<file path="config.mk">
export PLATFORM = ihp-sg13g2
export DESIGN_NAME = mem_arbiter
export DESIGN_NICKNAME = d
export VERILOG_FILES = /design/src/rtl/project_types.sv /design/src/rtl/mem_arbiter.sv
export SDC_FILE = /design/constraint.sdc
export NUM_CORES = 1
export LEC_CHECK = 0
export BUFFER_PORTS_ARGS = -buffer_cell sg13g2_buf_2
export CORE_MARGIN = 20
export CORE_UTILIZATION = 38
export CTS_CLUSTER_DIAMETER = 80
export DETAILED_ROUTE_END_ITERATION = 16
export GPL_TIMING_DRIVEN = 0
export HOLD_SLACK_MARGIN = 0.15
export SLEW_MARGIN = 5
export SYNTH_ARGS = -nofsm -noshare
export SYNTH_HDL_FRONTEND = slang
export SYNTH_SLANG_ARGS = --single-unit
export TNS_END_PERCENT = 1
</file>
<file path="constraint.sdc">
create_clock -name clk -period 1.1 [get_ports clk]
set_input_delay 0.11 -clock clk [delete_from_list [all_inputs] [get_ports clk]]
set_output_delay 0.11 -clock clk [all_outputs]
set_load 0.005 [all_outputs]
</file>
<file path="src/rtl/project_types.sv">
// project_types: shared arbiter state/owner enums and memory chip-enable levels.
package project_types;
  typedef enum logic [1:0] {ARB_IDLE, ARB_BUSY, ARB_DONE} arb_state_t;
  typedef enum logic {OWN_IF, OWN_DM} owner_t;
  localparam logic CHIP_ENABLE = 1'b1;
  localparam logic CHIP_DISABLE = 1'b0;
endpackage

</file>
<file path="src/rtl/mem_arbiter.sv">
// mem_arbiter: shares one single-port memory between fetch and data ports, data first with a one-shot fetch fairness override.
module mem_arbiter
  import project_types::*;
#(
  parameter int ADDR_W = 32,
  parameter int DATA_W = 32,
  parameter int TIMEOUT = 16
) (
  input  logic              clk,
  input  logic              rst,
  input  logic              if_req,
  input  logic [ADDR_W-1:0] if_addr,
  output logic [DATA_W-1:0] if_rdata,
  output logic              if_ack,
  input  logic              dm_req,
  input  logic              dm_we,
  input  logic [DATA_W/8-1:0] dm_sel,
  input  logic [ADDR_W-1:0] dm_addr,
  input  logic [DATA_W-1:0] dm_wdata,
  output logic [DATA_W-1:0] dm_rdata,
  output logic              dm_ack,
  output logic              mem_ce,
  output logic              mem_we,
  output logic [DATA_W/8-1:0] mem_sel,
  output logic [ADDR_W-1:0] mem_addr,
  output logic [DATA_W-1:0] mem_wdata,
  input  logic [DATA_W-1:0] mem_rdata,
  input  logic              mem_ready,
  output logic              bus_err,
  output logic              stallreq_if,
  output logic              stallreq_mem
);
  localparam int SW = DATA_W / 8;
  localparam int CW = TIMEOUT > 1 ? $clog2(TIMEOUT) : 1;
  typedef struct packed {
    logic [ADDR_W-1:0] addr;
    logic [SW-1:0]     sel;
    logic              we;
    logic [DATA_W-1:0] wdata;
  } mem_req_t;
  arb_state_t state, state_nxt;
  owner_t owner, pick;
  mem_req_t if_r, dm_r, gnt_r;
  logic [CW-1:0] cnt;
  logic fair, abort, grant, hit, tmo;
  assign if_r = '{if_addr, {SW{1'b1}}, 1'b0, {DATA_W{1'b0}}};
  assign dm_r = '{dm_addr, dm_sel, dm_we, dm_wdata};
  // The ack cycle still sees the requester's old req, so arbitration waits for it to clear.
  assign grant = state == ARB_IDLE && !if_ack && !dm_ack && (if_req || dm_req);
  assign pick = (if_req && (!dm_req || fair)) ? OWN_IF : OWN_DM;
  assign gnt_r = pick == OWN_IF ? if_r : dm_r;
  assign hit = state == ARB_BUSY && mem_ready;
  assign tmo = state == ARB_BUSY && !mem_ready && cnt == CW'(TIMEOUT - 1);
  assign stallreq_if = if_req && !if_ack;
  assign stallreq_mem = dm_req && !dm_ack;
  always_comb begin
    state_nxt = state;
    state_nxt = grant ? ARB_BUSY : (hit || tmo) ? ARB_DONE : state == ARB_DONE ? ARB_IDLE : state;
  end
  always_ff @(posedge clk or negedge rst) begin
    if (!rst) state <= ARB_IDLE;
    else state <= state_nxt;
  end
  always_ff @(posedge clk or negedge rst) begin
    if (!rst) begin
      owner <= OWN_IF;
      mem_ce <= CHIP_DISABLE;
      mem_we <= 1'b0;
      mem_sel <= '0;
      mem_addr <= '0;
      mem_wdata <= '0;
      if_rdata <= '0;
      dm_rdata <= '0;
      if_ack <= 1'b0;
      dm_ack <= 1'b0;
      bus_err <= 1'b0;
      fair <= 1'b0;
      abort <= 1'b0;
      cnt <= '0;
    end else begin
      if_ack <= 1'b0;
      dm_ack <= 1'b0;
      bus_err <= 1'b0;
      if (grant) begin
        owner <= pick;
        mem_addr <= gnt_r.addr;
        mem_sel <= gnt_r.sel;
        mem_we <= gnt_r.we;
        mem_wdata <= gnt_r.wdata;
        mem_ce <= CHIP_ENABLE;
        cnt <= '0;
        abort <= 1'b0;
        if (pick == OWN_IF) fair <= 1'b0;
      end
      if (hit || tmo) begin
        mem_ce <= CHIP_DISABLE;
        abort <= tmo;
        if (owner == OWN_IF) if_rdata <= hit ? mem_rdata : '0;
        else dm_rdata <= hit ? mem_rdata : '0;
      end else if (state == ARB_BUSY) cnt <= cnt + 1'b1;
      if (state == ARB_DONE) begin
        if_ack <= owner == OWN_IF;
        dm_ack <= owner == OWN_DM;
        bus_err <= abort;
        if (owner == OWN_DM && if_req) fair <= 1'b1;
      end
    end
  end
endmodule

</file>
==> flow_summary.ini <==
[power]
swShare_pct = 24.01
ir_worst_vdd_v = 0.01526
leakagePower_nw = 878.5
power_frac_comb_pct = 30.1
p_seq_share_pct = 45.1
power_mw = 25.19
p_clk_share_pct = 24.9
power.switching_mw = 6.048
power.density_mw_per_mm2 = 1306
p_int_mw = 19.14

[logic_synthesis]
synth_common_cells = dfrbpq_1, o21ai_1, nand2_1
syn_nets = 707
synth.distinct_cells = 26
yosys.area_share.simple_pct = 11.00
syn_area_per_cell_sq_um = 20.56
synth.mux.area_fraction_pct = 10.08
synth_top_cell_area_share_pct = 61.14
synth_area_sq_mm = 0.01170
yosys.cell_count.top_type = dfrbpq_1
synth_compound_area_share_pct = 11.24
ys_seq_area_share_pct = 61.14
ys.flop_type = dfrbpq_1
synth_comb_area_leader = compound AO/OA/AOI/OAI gates
synth_xor_area_share_pct = 0
ys.warnings.count = 1
ys_top_cells_by_area = dfrbpq_1, o21ai_1, mux2_1
synth_top_cell_by_area = dfrbpq_1
syn_inst = 569
synth_seq_cells = 146

[detailed_routing]
dr.first_iter.drc_count = 297
firstDrtPassIters = 4
wl_metal3_mm = 17.63
wl_per_cell_um = 33.60
avgViaCountPerCell = 5.758
num_vias = 6437
drc = 0
route.layer.metal2.wl_mm = 18.70
antenna_left = 0
wl_metal4_mm = 1.239
drt_wl_total_mm = 37.57

[timing]
slew_violations = 0
fin_crit_ps = 1106
period_share_pct = 100.5
worst_slack_ps = -5.609
fmax_ghz = 0.9045
skew_ps = 10.87
tightest_slew_ps = 251.3
drv_fanout = 1
whs_ps = 206.1
relSlewSlack_pct = 89.98
setup_viol = 3
rsz0062_at_grt = yes
hold_viol = 0

[setup_path]
required_ps = 1350
criticalPathCategory = reg2reg
cp-end-kind = flip-flop
crit_fanout = 8
path_delay_family = buffers and inverters
worstPathArrival_ps = 1350
cpMostUsedCell = buf_16
cp-start-kind = flip-flop
crit_path_start = state[1]
slowest_delay_ps = 180
slowest_stage = dfrbpq_1
worstPathCellList = buf_8 -> nor4_2 -> o21ai_1 -> buf_4 -> buf_16 -> inv_16 -> buf_16 -> buf_16 -> mux2_1
critPathBufInv = 6
r2r_start = state[1]

[grt]
grt_pass1_vias = 6898
grtUsageTotal_pct = 10.69
grt-ovfl-total = 0
grt_pass1_wl_mm = 54.42
grt_max_degree = 17
grt_antenna_before_repair = 0

[place]
place_congestion = 0.6193
hpwl_mm = 24.84
io_buffers = 275

[floorplan]
dieWidth_um = 215.5
tap_cells = 0
core_sq_mm = 0.02980
initial_core_util_pct = 39.26
rows = 45
die_y_um = 215.5
die-area_sq_mm = 0.04643
ioPinCount = 277

[clock_tree]
numClockSinks = 146
h-tree-depth = 5
insertion_delay_ps = 370
clk_pin_slew_ps = 30
cts_root_buf = buf_8
clock_path_buffers = 3
numCtsBuffers = 49
cts_tree = built

[final_layout]
final_nets = 1244
final_layout_size_suffix_gt1_share_pct = 37.03
fillCellCount = 1352
multi_input_area_sq_mm = 0.003825
syn2layout_area_growth_pct = 64.89
regArea_sq_mm = 0.007156
fin_util_pct = 64.73
diodes = 0

[status]
violations = max-fanout violations, negative setup slack
status = finished, violations left

[flow_run]
drv_cap = 0

[hold_path]
hp-class = in2async
[metrics by stage]
step	cell area (sq um)	setup TNS [ps]	instances	setup slack (ps)
6_report	19290	-7.096	1118	-5.609
5_1_grt	19290	-1906	1118	-76.30
4_1_cts	18850	-61.34	1116	-13.57
3_5_place_dp	14650	-41120	907	-493.7
3_3_place_gp	14190	-153710	844	-1108
2_1_floorplan	11700	0	569	133.6
[power groups by stage]
stage | sequential [mW] | clock (mW) | combinational, mW
2_1_floorplan | 11.2 | 0 | 3.03
3_3_place_gp | 11.3 | 0 | 5.85
3_5_place_dp | 11.3 | 0 | 6.21
4_1_cts | 11.3 | 6.30 | 6.96
5_1_grt | 11.5 | 6.59 | 8.15
6_report | 11.4 | 6.26 | 7.57
[worst register-to-register path: stages (launching register included)]
cell and delay, ps:
dfrbpq_1 180, buf_8 80, nor4_2 120, o21ai_1 80, buf_4 100, buf_16 90, inv_16 40, buf_16 70
buf_16 70, mux2_1 160
[cells by family after synthesis]
logic type             after synthesis
and+or+nand+nor                    166
buffers and inverters               48
muxes                               65
AOI/OAI and AO/OA                  144
DFF                                146
[layout by cell type (no fill, tap or decap), drive strengths merged]
master and n:
buf 436, dfrbpq 146, dlygate4sd3 142, o21ai 138
nand2 137, mux2 65, inv 19, nor2b 10
nor2 5, and2 3, nand3 3, a22oi 3
and4 2, nand4 2, a21oi 2, nor4 1
nor3 1, nand3b 1, a21o 1, nand2b 1
[registers in the layout, summed over array words and instances, names as in the netlist]
| name | flops |
|---|---|
| abort | 1 |
| mem_addr | 32 |
| cnt | 4 |
| dm_rdata | 32 |
| mem_ce | 1 |
| mem_sel | 4 |
| fair | 1 |
| if_rdata | 32 |
| mem_we | 1 |
| dm_ack | 1 |
| mem_wdata | 32 |
| owner | 1 |
| state | 2 |
| bus_err | 1 |
| if_ack | 1 |
[layout make-up]
cell class | count | area share, %
plain buffers | 42 | 3.950
clock inverters | 14 | 0.3950
flip-flops and latches | 146 | 37.10
clock buffers | 49 | 7.797
repair buffers | 487 | 30.64
multi-input cells | 375 | 19.83
inverters | 5 | 0.2916
[routing by layer]
layer   vias up  track usage (%)  share of wire, %
Metal5        -                0                 0
Metal3      171            17.71                47
Metal2     3114            25.69                50
Metal4        0           0.1728               3.3
Metal1     3152                -                 -
[final timing paths]
kind,cells after the start,slack (ps),endpoint
min in group clk,7,210,mem_wdata[27]
worst min register to register,1,280,bus_err
worst max-delay path,9,-6,mem_addr[3]
worst max register to register,9,-6,mem_addr[3]
max in group asynchronous,5,190,dm_rdata[27]
worst min-delay path,3,210,mem_ce
[what timing repair did]
item | CTS | global route
setup buffers | 7 | 0
hold buffers | 140 | 2
endpoints found under the setup margin | 133 | 115
endpoints found under the hold margin | 138 | 1
pin swaps | 2 | 16
gates resized for setup | 56 | 61
gates cloned | 0 | 0
Note: power is estimated with default switching activity, not from simulation.
